===== src/rtl/mlp_pkg.sv =====
// Shared definitions for the MLP output-side blocks: word width default and
// the result-collector state encoding.
package mlp_pkg;

    localparam int MLP_DATA_W = 16;

    typedef enum logic [1:0] {
        IDLE    = 2'd0,
        COLLECT = 2'd1,
        DONE    = 2'd2
    } state_t;

endpackage


===== src/rtl/argmax_tracker.sv =====
// Running argmax over one frame of signed words; the first word loads
// unconditionally, later words replace only when strictly greater.
module argmax_tracker #(
    parameter int DATA_W = 16,
    parameter int IDX_W  = 4
) (
    input  logic              clk,
    input  logic              reset,
    input  logic              clear,
    input  logic              load,
    input  logic              first,
    input  logic [IDX_W-1:0]  idx,
    input  logic [DATA_W-1:0] val,
    output logic [IDX_W-1:0]  class_idx,
    output logic [DATA_W-1:0] class_val
);

    // strict compare keeps the lower index on ties
    logic take;
    assign take = load && (first || ($signed(val) > $signed(class_val)));

    always_ff @(posedge clk) begin
        if (!reset || clear) begin
            class_idx <= '0;
            class_val <= '0;
        end else if (take) begin
            class_idx <= idx;
            class_val <= val;
        end
    end

endmodule


===== src/rtl/mlp_result_collector.sv =====
// Frame buffer + classification result handshake for the MLP output stream.
// Define MLP_COLLECT_ARGMAX_EN to build the argmax tracker; otherwise class_* read 0.
module mlp_result_collector
    import mlp_pkg::*;
#(
    parameter int DATA_W  = MLP_DATA_W,
    parameter int NUM_OUT = 10,
    parameter int IDX_W   = 4
) (
    input  logic              clk,
    input  logic              reset,
    input  logic              in_valid,
    input  logic [DATA_W-1:0] in_data,
    output logic              in_ready,
    input  logic              finished,
    output logic              result_valid,
    input  logic              result_ack,
    output logic [IDX_W-1:0]  class_idx,
    output logic [DATA_W-1:0] class_val,
    output logic [IDX_W:0]    count,
    output logic              short_frame,
    input  logic [IDX_W-1:0]  rd_addr,
    output logic [DATA_W-1:0] rd_data
);

    localparam int          BUF_D = 1 << IDX_W;
    localparam logic [IDX_W:0] FULL = (IDX_W+1)'(NUM_OUT);

    state_t         state, state_nxt;
    logic           rst_done;
    logic [IDX_W:0] count_nxt, cnt_inc;
    logic           short_nxt;
    logic           accept;
    logic [DATA_W-1:0] mem [BUF_D];

    // rst_done holds every output at 0 for the first cycle after release
    assign in_ready     = reset && rst_done && (state != DONE);
    assign accept       = in_valid && in_ready;
    assign result_valid = (state == DONE);
    assign cnt_inc      = count + 1'b1;

    always_comb begin
        state_nxt = state;
        count_nxt = count;
        short_nxt = short_frame;
        case (state)
            IDLE, COLLECT: begin
                if (accept)
                    count_nxt = cnt_inc;
                if (accept && (cnt_inc == FULL)) begin
                    state_nxt = DONE;
                end else if (finished && ((state == COLLECT) || accept)) begin
                    state_nxt = DONE;
                    short_nxt = (count_nxt < FULL);
                end else if (accept) begin
                    state_nxt = COLLECT;
                end
            end
            DONE: begin
                if (result_ack) begin
                    state_nxt = IDLE;
                    count_nxt = '0;
                    short_nxt = 1'b0;
                end
            end
            default: state_nxt = IDLE;
        endcase
    end

    always_ff @(posedge clk) begin
        if (!reset) begin
            state       <= IDLE;
            rst_done    <= 1'b0;
            count       <= '0;
            short_frame <= 1'b0;
        end else begin
            state       <= state_nxt;
            rst_done    <= 1'b1;
            count       <= count_nxt;
            short_frame <= short_nxt;
        end
    end

    // buffer is deliberately not reset so a result can still be read back
    always_ff @(posedge clk) begin
        if (accept)
            mem[count[IDX_W-1:0]] <= in_data;
    end

    always_ff @(posedge clk) begin
        if (!reset)
            rd_data <= '0;
        else
            rd_data <= mem[rd_addr];
    end

`ifdef MLP_COLLECT_ARGMAX_EN
    logic trk_clear;
    assign trk_clear = (state == DONE) && result_ack;

    argmax_tracker #(
        .DATA_W (DATA_W),
        .IDX_W  (IDX_W)
    ) u_argmax (
        .clk       (clk),
        .reset     (reset),
        .clear     (trk_clear),
        .load      (accept),
        .first     (count == '0),
        .idx       (count[IDX_W-1:0]),
        .val       (in_data),
        .class_idx (class_idx),
        .class_val (class_val)
    );
`else
    assign class_idx = '0;
    assign class_val = '0;
`endif

endmodule

===== config.mk =====
export PLATFORM = ihp-sg13g2
export DESIGN_NAME = mlp_result_collector
export DESIGN_NICKNAME = d
export VERILOG_FILES = /design/src/rtl/mlp_pkg.sv /design/src/rtl/argmax_tracker.sv /design/src/rtl/mlp_result_collector.sv
export SDC_FILE = /design/constraint.sdc
export NUM_CORES = 1
export LEC_CHECK = 0
export BUFFER_PORTS_ARGS = -buffer_cell sg13g2_buf_2
export CORE_MARGIN = 25
export CORE_UTILIZATION = 55
export CTS_CLUSTER_SIZE = 6
export DETAILED_ROUTE_END_ITERATION = 16
export GPL_TIMING_DRIVEN = 0
export PLACE_DENSITY = 0.76
export SLEW_MARGIN = 15
export SYNTH_ARGS = -nofsm -noshare
export SYNTH_HDL_FRONTEND = slang
export SYNTH_SLANG_ARGS = --single-unit
export TNS_END_PERCENT = 5

===== constraint.sdc =====
create_clock -name clk -period 1.3 [get_ports clk]
set_input_delay 0.065 -clock clk [delete_from_list [all_inputs] [get_ports clk]]
set_output_delay 0.065 -clock clk [all_outputs]
set_load 0.05 [all_outputs]

# [Word level (Yosys, flattened, before mapping)]
# Memory sizes are Yosys's and may differ from the RTL's. A register that Yosys moved wholly into a read port is not among the register bits.
# Index checks and enable logic that the tools add are counted.
[op_classes] n_mul=0 shifts=0 n_mux=16 reduce_logical=13 n_eq_ne=8 order_cmp=1 n_div=0 bitwise=0 n_addsub=1
[ops] operator="$mux 5" n=3
[ops] operator="$pmux 5 s2" n=1
[ops] operator="$mux 2" n=4
[ops] operator="$mux 1" n=6
[ops] operator="$ne 2x2->1 const B" n=3
[ops] operator="$add 5x1->5 const B" n=1
[ops] operator="$eq 5x4->1 const B" n=1
[ops] operator="$logic_and 1x1->1" n=5
[ops] operator="$lt 5x4->1 const B" n=1
[ops] operator="$ne 4x4->1 const B" n=1
[ops] operator="$pmux 2 s2" n=1
[ops] operator="$reduce_and 2->1" n=2
[ops] operator="$reduce_and 4->1" n=1
[ops] operator="$eq 2x1->1 const B" n=1
[ops] operator="$eq 2x2->1 const B" n=1
[ops] operator="$logic_not 2->1" n=1
[ops] operator="$ne 2x1->1 const B" n=1
[ops] operator="$pmux 1 s2" n=1
[ops] operator="$reduce_bool 2->1" n=1
[ops] operator="$reduce_or 2->1" n=1
[ops] operator="$logic_not 1->1" n=1
[ops] operator="$logic_or 1x1->1" n=1
[totals] romBits=0 latch_bits=0 register_bits=9 ram_bits=256 n_memories=1 output_inout_bits=44 word_cells=44 in_bits=25
[memory_table] name="mem" words=16 word_bits=16 rd=1 rd_ports_with_merged_regs=1 wr=1 line_no="mlp_result_collector.sv:34" rtl="logic [DATA_W-1:0] mem [BUF_D];"

# [Longest topological paths before layout]
# Gate-level depths: netlist of the first run.
[depth] depth_word=9 mapped_depth=9 mapped_depth_nobuf=5

# [Worst setup path before layout of the first run]
# Ideal clock, no wire load.
[synth_path] kind="reg2reg" start="reg count[0]" end="mem mem[13][10]" setup_ns=0.122 path_slack_ns=-0.029 path_stages_with_launch=8 t_arrival_ns=1.207 n_path_buf=3 required_time_ns=1.178 period_less_slack_ns=1.329 cell_sequence="dfrbpq_1 -> buf_8 -> nor2b_2 -> nand4_1 -> nor2_1 -> buf_4 -> buf_8 -> mux2_1"
[synth_rtl] item="start, declared" line_no="mlp_result_collector.sv:20" rtl="output logic [IDX_W:0] count,"
[synth_rtl] item="start signal, assigned" line_no="mlp_result_collector.sv:79" rtl="count <= count_nxt;"
[synth_rtl] item="end, declared" line_no="mlp_result_collector.sv:34"
# Straight into the memory's write port.

# [Final worst setup path of the first run]
[layout_path] start="reg count[0]" end="mem mem[6][6]"
# Straight into the memory's write port.

==> results.md, run 1 <==
- Worst hold endpoint: mem[14][7]$_DFFE_PP_
- Post-Place Cells: approximately 1200
- RSZ-0062 raised after global routing: yes
- # IOs: 69
- Yosys reg bits: 281
- Non-Filler Instances: 1336
- TritonCTS buffer count: 56
- Most common cell in the netlist: dfrbpq_1
- Vias per cell: around 5.8
- Crit Path Max Fanout: 8
- Critical Path AT: approximately 1.5 ns
- Clock transition at path regs: around 0.030 ns
- Yosys cell types: 35
- Layout area overhead: 28.8%
- Failing checks: setup timing
- H-tree depth: 3
- Status: finished with violations
- Mapped Avg Cell Area: around 28 sq um
- Worst min path class: in2reg
- 1st-iter DRT viols: about 430
- Sequential fraction of the synthesis area: 0.578
- Initial Util: 0.563
- DRT antenna net count: 0
- # rows: between 50 and 60
- DRC viols: 0
- IR Drop Worst-Case VDD: between 10 and 15 mV
- Bufs on Longest Clock Path: 3
- GRT overflow: 0
- Die ar.: about 67000 sq um
- Number of global-route vias before repair: 8326
- Period utilization: 1.03
- Dpl hpwl: between 30 and 40 mm
- Commonest cells post-synth: dfrbpq_1 (281), mux2_1 (259), mux4_1 (80)
- Sequential Area: 13800 sq um
- Cell taking the most area after synthesis: dfrbpq_1
- CTS tree: built
- Max_slew headroom: 0.841
- # Max-Cap Violations: 0
- CTS sink cnt: 281
- Initial antenna violation count: 0
- Leakage: a little over 1000 nW
- Drt pass-1 iters: 4
- Chip height: 258 um
- R2R depth: 9
- Sw frac: 0.157
- Hold Fails Final Rpt: 0
- Clk pwr share: 0.388
- Setup crit end kind: flop
- Crit start category: flop
- Synth Instances: ~840
- R2r setup slk: -0.04 ns
- Slew Limit Fails: 0
- Total Wirelength: ~47 mm
- Final WS setup: -0.0367 ns
- RR Startpoint: count[0]$_SDFFE_PN0P_
- GP Congestion: about 0.51
- Overall Global Routing Usage: 0.0916
- Worst Tran Pin Value: between 0.3 and 0.4 ns
- Clk root buf: buf_8
- Setup-failing EPs final: 47
- Area of the multi-input gates: about 8700 sq um
- Post-synthesis cell area: between 20000 and 25000 sq um
- Layout cell share with drive strength beyond 1: 0.156
- Global-route wire length before repair: ~67 mm
- Nets: ~1400
- Largest net degree at the start of global routing: 9
- Final Skew: 0.0132 ns
- YS warnings: 1
- Max-fanout violation count: 0
- Combinational share of power: 0.055
- Top area cells in the synthesized netlist: dfrbpq_1 (58%), mux2_1 (20%), mux4_1 (13%), buf_1 (1.9%), buf_8 (1.6%)
- Port buffer count: 28
- Prevailing post-synth register cell: dfrbpq_1
- Worst Hold Depth: 2
- Period minus WS final: 1.34 ns
- Core area: 42300 sq um
- Ant. Diodes: 0
- Worst skew pair latency: roughly 0.32 ns
- Routed vias: roughly 7800
- Fillers: ~1600
- Pwr dens: about 730 nW/um^2
- Setup_tns: -0.750 ns
- Reg2reg end: mem[6][6]$_DFFE_PP_
- Drt wl/cell: 35.1 um
- Critical Path RT: 1.49 ns
- Power Internal: between 0.015 and 0.02 W
- # Taps: 0
- Sw Pwr: between 0.003 and 0.004 W
- F_max: around 750 MHz
- Chip width: 258 um
- Seq pwr share: 0.557
- Crit Path Class: reg2reg
- Top-area cell type share of the netlist area: 0.578
- Hold_sp: in_data[7]
- Total power: approximately 0.022 W
-- per-layer routing --
metal   part of all wire  routed length, um  track usage
Metal2              0.53              25000        0.221
Metal3              0.45              21200        0.151
Metal5           0.00021                 10            0
Metal4             0.015                688      0.00171
-- worst max-delay path by stage --
stage	from	endpoint	slack, ns
after floorplan	count[3]$_SDFFE_PN0P_	mem[14][10]$_DFFE_PP_	0.05
after global placement	rst_done$_DFF_P_	mem[5][6]$_DFFE_PP_	-0.1
after detailed placement	rd_addr[2]	rd_data[15]$_SDFF_PN0_	-0.58
after CTS	count[0]$_SDFFE_PN0P_	mem[6][10]$_DFFE_PP_	-0.1
after global routing	state[0]$_SDFFE_PN0P_	mem[9][13]$_DFFE_PP_	-0.11
final	count[0]$_SDFFE_PN0P_	mem[6][6]$_DFFE_PP_	-0.04
-- what timing repair did --
item	4_1_cts	5_1_grt
endpoints found under the setup margin	246	199
hold endpoints to repair	3	0
resized for setup	123	28
pin swaps	13	8
setup buffers	22	32
hold buffers	3	0
-- cell usage in the layout, fill, tap and decap left out, types with 19 or more instances in the layout --
cell | synthesis | routed
tiehi | 1 | 281
dfrbpq_1 | 281 | 275
mux2_1 | 259 | 259
buf_1 | 63 | 125
mux4_1 | 80 | 80
buf_16 | 1 | 74
buf_2 | 10 | 60
buf_8 | 16 | 40
tielo | 1 | 20
and2_1 | 20 | 19
-- worst max-delay path: stages, from the launching register on --
cell and delay [ns]:
dfrbpq_2 0.20, nand3b_1 0.13, buf_1 0.10, nor4_2 0.09
buf_2 0.14, nand3_1 0.12, buf_8 0.12, buf_16 0.08
buf_16 0.08, mux2_1 0.13
-- cell type report --
| cell class | instances | share of cell area |
|---|---|---|
| buffer | 109 | 0.0545 |
| clock buffer | 62 | 0.0791 |
| clock inverter | 1 | 0.000177 |
| inverter | 6 | 0.00130 |
| multi-input combinational | 437 | 0.285 |
| sequential | 281 | 0.449 |
| tie | 301 | 0.0712 |
| timing repair buffer | 139 | 0.0593 |
-- power groups by stage --
stage | clock (W) | combinational (W) | sequential, W
CTS | 0.00866 | 0.00120 | 0.0124
global placement | 0 | 0.00111 | 0.0125
detailed placement | 0 | 0.00117 | 0.0125
finish | 0.00863 | 0.00123 | 0.0124
floorplan | 0 | 0.000895 | 0.0125
global route | 0.00896 | 0.00132 | 0.0124
-- logic make-up (layout without fill, tap and decap cells) --
logic type | after synthesis | in the layout | synth area share
mux | 339 | 339 | 0.325
flops | 281 | 281 | 0.578
buf+inv | 119 | 317 | 0.0564
simple gates | 83 | 83 | 0.0330
compound gates | 12 | 12 | 0.00495
xor+xnor | 3 | 3 | 0.00183
other cells | 2 | 301 | 0.000609
-- state kept, by name, indices dropped and copies added (netlist names) --
| register | cells |
|---|---|
| state | 2 |
| short_frame | 1 |
| count | 5 |
| mem | 256 |
| rst_done | 1 |
| rd_data | 16 |
-- metrics by stage --
stage	util	hold WS, ns	setup WS, ns	instance area [sq um]
6_report	0.725	0.0293	-0.0367	30700
5_1_grt	0.725	0.00455	-0.110	30700
4_1_cts	0.713	0.00902	-0.0975	30200
3_5_place_dp	0.629	0.184	-0.583	26600
3_3_place_gp	0.620	0.182	-0.0982	26200
2_1_floorplan	-	0.0972	0.0518	26000
Note: power is estimated with default switching activity, not from simulation.
==> run 2: changes to the inputs <==
ABC_AREA = 1   (was unset)
CORE_MARGIN = 24   (was 25)
==> results.md, run 2 <==
- # rows: between 50 and 60
- Crit start category: flop
- GRT busiest layer: Metal2
- Non-Filler Instances: ~2100
- Metal4 usage: 0.0277
- Post-Place Cells: between 2000 and 2500
- Max reg flops: between 200 and 300
- Setup-failing EPs final: 66
- Total Wirelength: around 74 mm
- Setup crit end kind: flop
- GR Util Metal3: 0.216
- Period minus WS final: ~1.4 ns
- # Max-Cap Violations: 0
- Sw frac: 0.179
- Commonest non-fill, non-tap cell in the layout: nand2_1
- Slowest cell on crit path: dfrbpq_1
- Overall Global Routing Usage: 0.141
- Drt pass-1 iters: 5
- Max_slew headroom: 0.825
- CTS tree: built
- Crit path max-delay family: buffers and inverters
- Sequential fraction of the synthesis area: 0.561
- Worst Tran Pin Value: between 0.4 and 0.5 ns
- Prevailing post-synth register cell: dfrbpq_1
- Power Internal: 0.0185 W
- Commonest cells post-synth: nand2_1 (365), o21ai_1 (325), dfrbpq_1 (281)
- Period utilization: 1.08
- GRT overflow: 0
- Cells along the critical path: nand2_2 -> nor3_2 -> buf_8 -> buf_16 -> buf_1 -> nand3_1 -> buf_2 -> buf_4 -> buf_8 -> o21ai_1
- # Taps: 0
- Yosys cell types: 26
- # IOs: 69
- Combinational share of power: 0.069
- Fillers: approximately 2000
- Mapped Avg Cell Area: 15.8 sq um
- Failing checks: setup timing
- CP dominant cell by count: buf_8
- Largest net degree at the start of global routing: 11
- Chip height: 259 um
- Final Skew: between 0.007 and 0.008 ns
- Top-area cell type share of the netlist area: 0.561
- R2r setup slk: -0.10 ns
- Final WS setup: -0.101 ns
- Sw Pwr: 0.00405 W
- DRC viols: 0
- Status: finished with violations
- Most common cell in the netlist: nand2_1
- Port buffer count: 44
- Clock transition at path regs: ~0.02 ns
- Critical path buffer and inverter count: 6
- Global-route wire length before repair: between 100 and 150 mm
- Max-fanout violation count: 0
- Seq pwr share: 0.549
- Post-place setup slack: -0.841 ns
- Metal2 Usage GRT: 0.330
- Final core utilization: 0.718
- Vias per cell: between 6 and 7
- Layout area overhead: 28.5%
- Initial Util: 0.559
- Core area: about 44000 sq um
- Leakage: between 900 and 1000 nW
- Worst skew pair latency: ~0.32 ns
- Clk root buf: buf_8
- Synth Instances: between 1500 and 2000
- Yosys reg bits: 281
- IR Drop Worst-Case VDD: between 20 and 25 mV
- CTS sink cnt: approximately 280
- Layout cell share with drive strength beyond 1: 0.138
- Crit Path Class: reg2reg
- Number of global-route vias before repair: 12600
- Critical Path AT: ~1.6 ns
- Chip width: between 200 and 300 um
- TritonCTS buffer count: 56
- Crit Path Max Fanout: 8
- Pwr dens: about 720 nW/um^2
- Worst min path class: in2reg
- Most frequent cells in the layout: nand2_1 (361), o21ai_1 (325), tiehi (281), dfrbpq_1 (278), nand3_1 (148)
- Dpl hpwl: about 57 mm
- Critical Path RT: roughly 1.5 ns
- Ant. Diodes: 0
- GP Congestion: about 0.54
- Hold Fails Final Rpt: 0
- Bufs on Longest Clock Path: 3
- Die ar.: 67200 sq um
- YS warnings: 1
- Nets: approximately 2100
- Slew Limit Fails: 0
- 1st-iter DRT viols: approximately 1400
- Clk pwr share: 0.382
- Initial antenna violation count: 0
- DRT antenna net count: 0
- Routed vias: roughly 13000
- Top area cells in the synthesized netlist: dfrbpq_1 (56%), o21ai_1 (12%), nand2_1 (11%), nand3_1 (5.5%), nand2b_1 (2.4%)
- H-tree depth: 3
- Post-synthesis cell area: between 20000 and 25000 sq um
- F_max: about 700 MHz
- CP max stage delay: about 0.18 ns
- Cell taking the most area after synthesis: dfrbpq_1
- RSZ-0062 raised after global routing: yes
- Drt wl/cell: 35.5 um
- Fin Hold WS: approximately 0.086 ns
run 2: cell count changes after synthesis, moves of 13 or more:
cell	change
inv_1	+71
mux2_1	-259
buf_8	-14
o21ai_1	+320
buf_4	+13
a21oi_1	+60
nand3_1	+145
nand2_1	+353
mux4_1	-80
buf_1	+14
buf_2	+29
nand2b_1	+60
run 2: area by class of cell:
cell class | instances | area, sq um | area share
timing repair buffer | 183 | 2350 | 0.0744
tie | 301 | 2180 | 0.0693
buffer | 153 | 1540 | 0.0487
clock buffer | 57 | 2390 | 0.0758
sequential | 281 | 13800 | 0.437
inverter | 78 | 439 | 0.0139
clock inverter | 1 | 5.44 | 0.000173
multi-input combinational | 1040 | 8870 | 0.281
run 2: layer usage:
| metal | up-vias | wire length (um) |
|---|---|---|
| Metal4 | 85 | 9550 |
| Metal1 | 6149 | - |
| Metal5 | - | 1310 |
| Metal3 | 982 | 31500 |
| Metal2 | 6204 | 31900 |
run 2: logic make-up (layout without fill, tap and decap cells):
kind of cell / count (synthesis) / count (layout) / share of synthesized area
and+or+nand+nor: 637 / 637 / 0.208
AOI/OAI and AO/OA: 401 / 401 / 0.151
DFF: 281 / 281 / 0.561
buffers and inverters: 232 / 472 / 0.0783
other: 2 / 301 / 0.000591
xor gates and xnor gates: 2 / 2 / 0.00118
run 2: path summary, 6_finish.rpt:
| kind | start | end | depth (start not counted) |
|---|---|---|---|
| worst max-delay path | rst_done$_DFF_P_ | mem[4][9]$_DFFE_PP_ | 10 |
| worst min-delay path | reset | count[0]$_SDFFE_PN0P_ | 3 |
| worst max register to register | rst_done$_DFF_P_ | mem[4][9]$_DFFE_PP_ | 10 |
| worst min register to register | mem[6][11]$_DFFE_PP_ | mem[6][11]$_DFFE_PP_ | 2 |
run 2: timing repair:
item                                   CTS  global route
endpoints found under the hold margin    4             0
setup buffers                           15             4
pin swaps                               10            15
resized for setup                      174            39
setup endpoints to repair              276           269
hold buffers                             2             0
run 2: worst reg2reg max path, stage by stage, from the launching register on:
cell and delay, ns:
dfrbpq_1 0.18, nand2_2 0.07, nor3_2 0.14, buf_8 0.11, buf_16 0.07, buf_1 0.07, nand3_1 0.16, buf_2 0.17
buf_4 0.10, buf_8 0.09, o21ai_1 0.09
run 2: stage by stage:
stage                     power, W  TNS (ns)  instance area (sq um)
after detailed placement    0.0139   -109.06                  28000
after CTS                   0.0225    -16.98                  31400
after floorplan             0.0133         0                  26700
final                       0.0226     -3.42                  31500
after global routing        0.0230    -12.25                  31500
after global placement      0.0137     -7.81                  27100
run 2: power by group through the flow:
stage | sequential [W] | clock [W] | combinational [W]
after floorplan | 0.0125 | 0 | 0.000802
after global placement | 0.0125 | 0 | 0.00129
after detailed placement | 0.0125 | 0 | 0.00141
after CTS | 0.0124 | 0.00859 | 0.00148
after global routing | 0.0124 | 0.00891 | 0.00166
final | 0.0124 | 0.00863 | 0.00155
==> run 3: changes to the inputs <==
ABC_AREA = unset   (was 1)
==> results.md, run 3 (synthesis gave the netlist of run 1 again) <==
- Power Internal: 0.0188 W
- Largest net degree at the start of global routing: 9
- Setup_tns: -0.459 ns
- # rows: between 50 and 60
- Combinational share of power: 0.055
- Initial antenna violation count: 0
- DRC viols: 0
- Crit Path Max Fanout: 8
- Slowest cell on crit path: dfrbpq_2
- GP Congestion: between 0.4 and 0.5
- Chip height: 256 um
- Cells along the critical path: buf_16 -> nand2b_2 -> inv_4 -> nor4_2 -> buf_2 -> buf_8 -> nand2_2 -> buf_8 -> buf_16 -> buf_16 -> mux2_1
- Overall Global Routing Usage: 0.0939
- Leakage: about 1000 nW
- Layout area overhead: 27.7%
- R2r setup slk: -0.03 ns
- Failing checks: setup timing
- Drt wl/cell: 35.7 um
- RR Startpoint: state[1]$_SDFFE_PN0P_
- Crit start category: flop
- CP dominant cell by count: buf_16
- Period utilization: 1.03
- Clk pwr share: 0.388
- GRT overflow: 0
- Max_slew headroom: 0.844
- Die ar.: 65600 sq um
- Critical Path RT: 1.50 ns
- Commonest non-fill, non-tap cell in the layout: tiehi
- Max-fanout violation count: 0
- Metal2 WL: ~24 mm
- RSZ-0062 raised after global routing: yes
- Drt pass-1 iters: 4
- # Max-Cap Violations: 0
- DRT antenna net count: 0
- Vias per cell: ~6
- Most frequent cells in the layout: tiehi (281), dfrbpq_1 (276), mux2_1 (259), buf_1 (107), mux4_1 (80)
- Worst min path class: in2reg
- 1st-iter DRT viols: approximately 440
- Period minus WS final: 1.33 ns
- Worst Tran Pin Value: between 0.3 and 0.4 ns
- Initial Util: 0.561
- TritonCTS buffer count: 56
- Clk root buf: buf_8
- Dpl hpwl: approximately 34 mm
- Chip width: approximately 260 um
- Metal3 WL post-DR: 21.5 mm
- Worst hold endpoint: mem[14][6]$_DFFE_PP_
- Setup crit end kind: flop
- Core area: 42400 sq um
- CP max stage delay: roughly 0.20 ns
- CTS sink cnt: between 200 and 300
- Fin Hold WS: ~0.019 ns
- IR Drop Worst-Case VDD: approximately 11 mV
- Total Wirelength: between 40 and 50 mm
- Hold_sp: in_data[6]
- Routed wl Metal4: 1.05 mm
- Setup-failing EPs final: 39
- Ant. Diodes: 0
- Clock transition at path regs: 0.02 ns
- H-tree depth: 3
- Slew Limit Fails: 0
- Seq pwr share: 0.557
- Number of global-route vias before repair: 8365
- Layout cell share with drive strength beyond 1: 0.154
- Sw frac: 0.157
- Routed vias: 7758
- Worst skew pair latency: approximately 0.32 ns
- Final Skew: 0.0105 ns
- CTS tree: built
- F_max: 749 MHz
- R2R depth: 11
- # IOs: 69
- Hold Fails Final Rpt: 0
- Critical Path AT: 1.53 ns
- Sw Pwr: ~0.0035 W
- Total power: approximately 0.022 W
- Final WS setup: -0.0344 ns
- Bufs on Longest Clock Path: 3
- Max reg flops: between 200 and 300
- Global-route wire length before repair: about 70 mm
- Pwr dens: 733 nW/um^2
- Nets: approximately 1300
- Reg2reg end: mem[12][6]$_DFFE_PP_
- Crit Path Class: reg2reg
- Port buffer count: 28
- Worst Hold Depth: 2
- # Taps: 0
- Status: finished with violations
[run 3: changes by cell type in the layout (fill, tap and decap cells not counted), sizes merged, moves of 6 or more]
cell	previous run	this run
nand2	371	12
o21ai	325	5
mux2	0	259
nand3	148	3
buf	391	286
mux4	0	80
inv	79	7
a21oi	64	4
nand2b	65	6
nor2	26	13
a221oi	11	1
nand4	0	6
[run 3: worst max-delay path by stage]
stage / from / end / slack (ns) / cells past startpoint
after CTS: count[0]$_SDFFE_PN0P_ / mem[6][10]$_DFFE_PP_ / -0.08 / 9
after detailed placement: rd_addr[2] / rd_data[1]$_SDFF_PN0_ / -0.63 / 7
after global routing: count[0]$_SDFFE_PN0P_ / mem[6][10]$_DFFE_PP_ / -0.12 / 8
after floorplan: count[3]$_SDFFE_PN0P_ / mem[14][10]$_DFFE_PP_ / 0.05 / 7
after global placement: rst_done$_DFF_P_ / mem[5][7]$_DFFE_PP_ / -0.10 / 7
final: state[1]$_SDFFE_PN0P_ / mem[12][6]$_DFFE_PP_ / -0.03 / 11
[run 3: stage by stage]
step           utilization  cell area [sq um]  setup slack, ns  cells
6_report             0.717              30400          -0.0344   1315
5_1_grt              0.717              30400           -0.118   1315
4_1_cts              0.713              30300          -0.0840   1301
3_5_place_dp         0.628              26600           -0.627   1220
3_3_place_gp         0.619              26200           -0.102   1166
2_1_floorplan            -              26000           0.0518   1138
[run 3: critical path, delay by kind of cell, from the launching register on]
kind | cells | cell delay (ns)
mux | 1 | 0.14
flops | 1 | 0.20
buf+inv | 7 | 0.61
simple gates | 3 | 0.26
[run 3: per-layer routing]
metal / vias up / global-route usage / part of all wire
Metal5: - / 0 / 0
Metal4: 0 / 0.00179 / 0.022
Metal3: 111 / 0.153 / 0.46
Metal2: 3628 / 0.228 / 0.52
Metal1: 4019 / - / -
[run 3: final cells by class]
type	instances	area, sq um
fillers	1631	12000
tie cells	301	2180
clock buffers	62	2430
inverters	6	38.1
clock inverters	1	5.44
repair buffers	118	1640
plain buffers	109	1610
flip-flops and latches	281	13800
multi-input cells	437	8740
[run 3: repair_timing]
action                                  in CTS  in global routing
setup buffers                               16                 17
pin swaps                                   10                  5
endpoints found under the hold margin        3                  0
hold buffers                                 3                  0
endpoints found under the setup margin     241                186
gates resized for setup                    125                 17
[run 3: power groups by stage]
stage	combinational, W	sequential (W)	clock (W)
after global placement	0.00112	0.0125	0
after floorplan	0.000895	0.0125	0
after detailed placement	0.00117	0.0125	0
after global routing	0.00132	0.0124	0.00900
after CTS	0.00120	0.0124	0.00866
final	0.00123	0.0124	0.00865
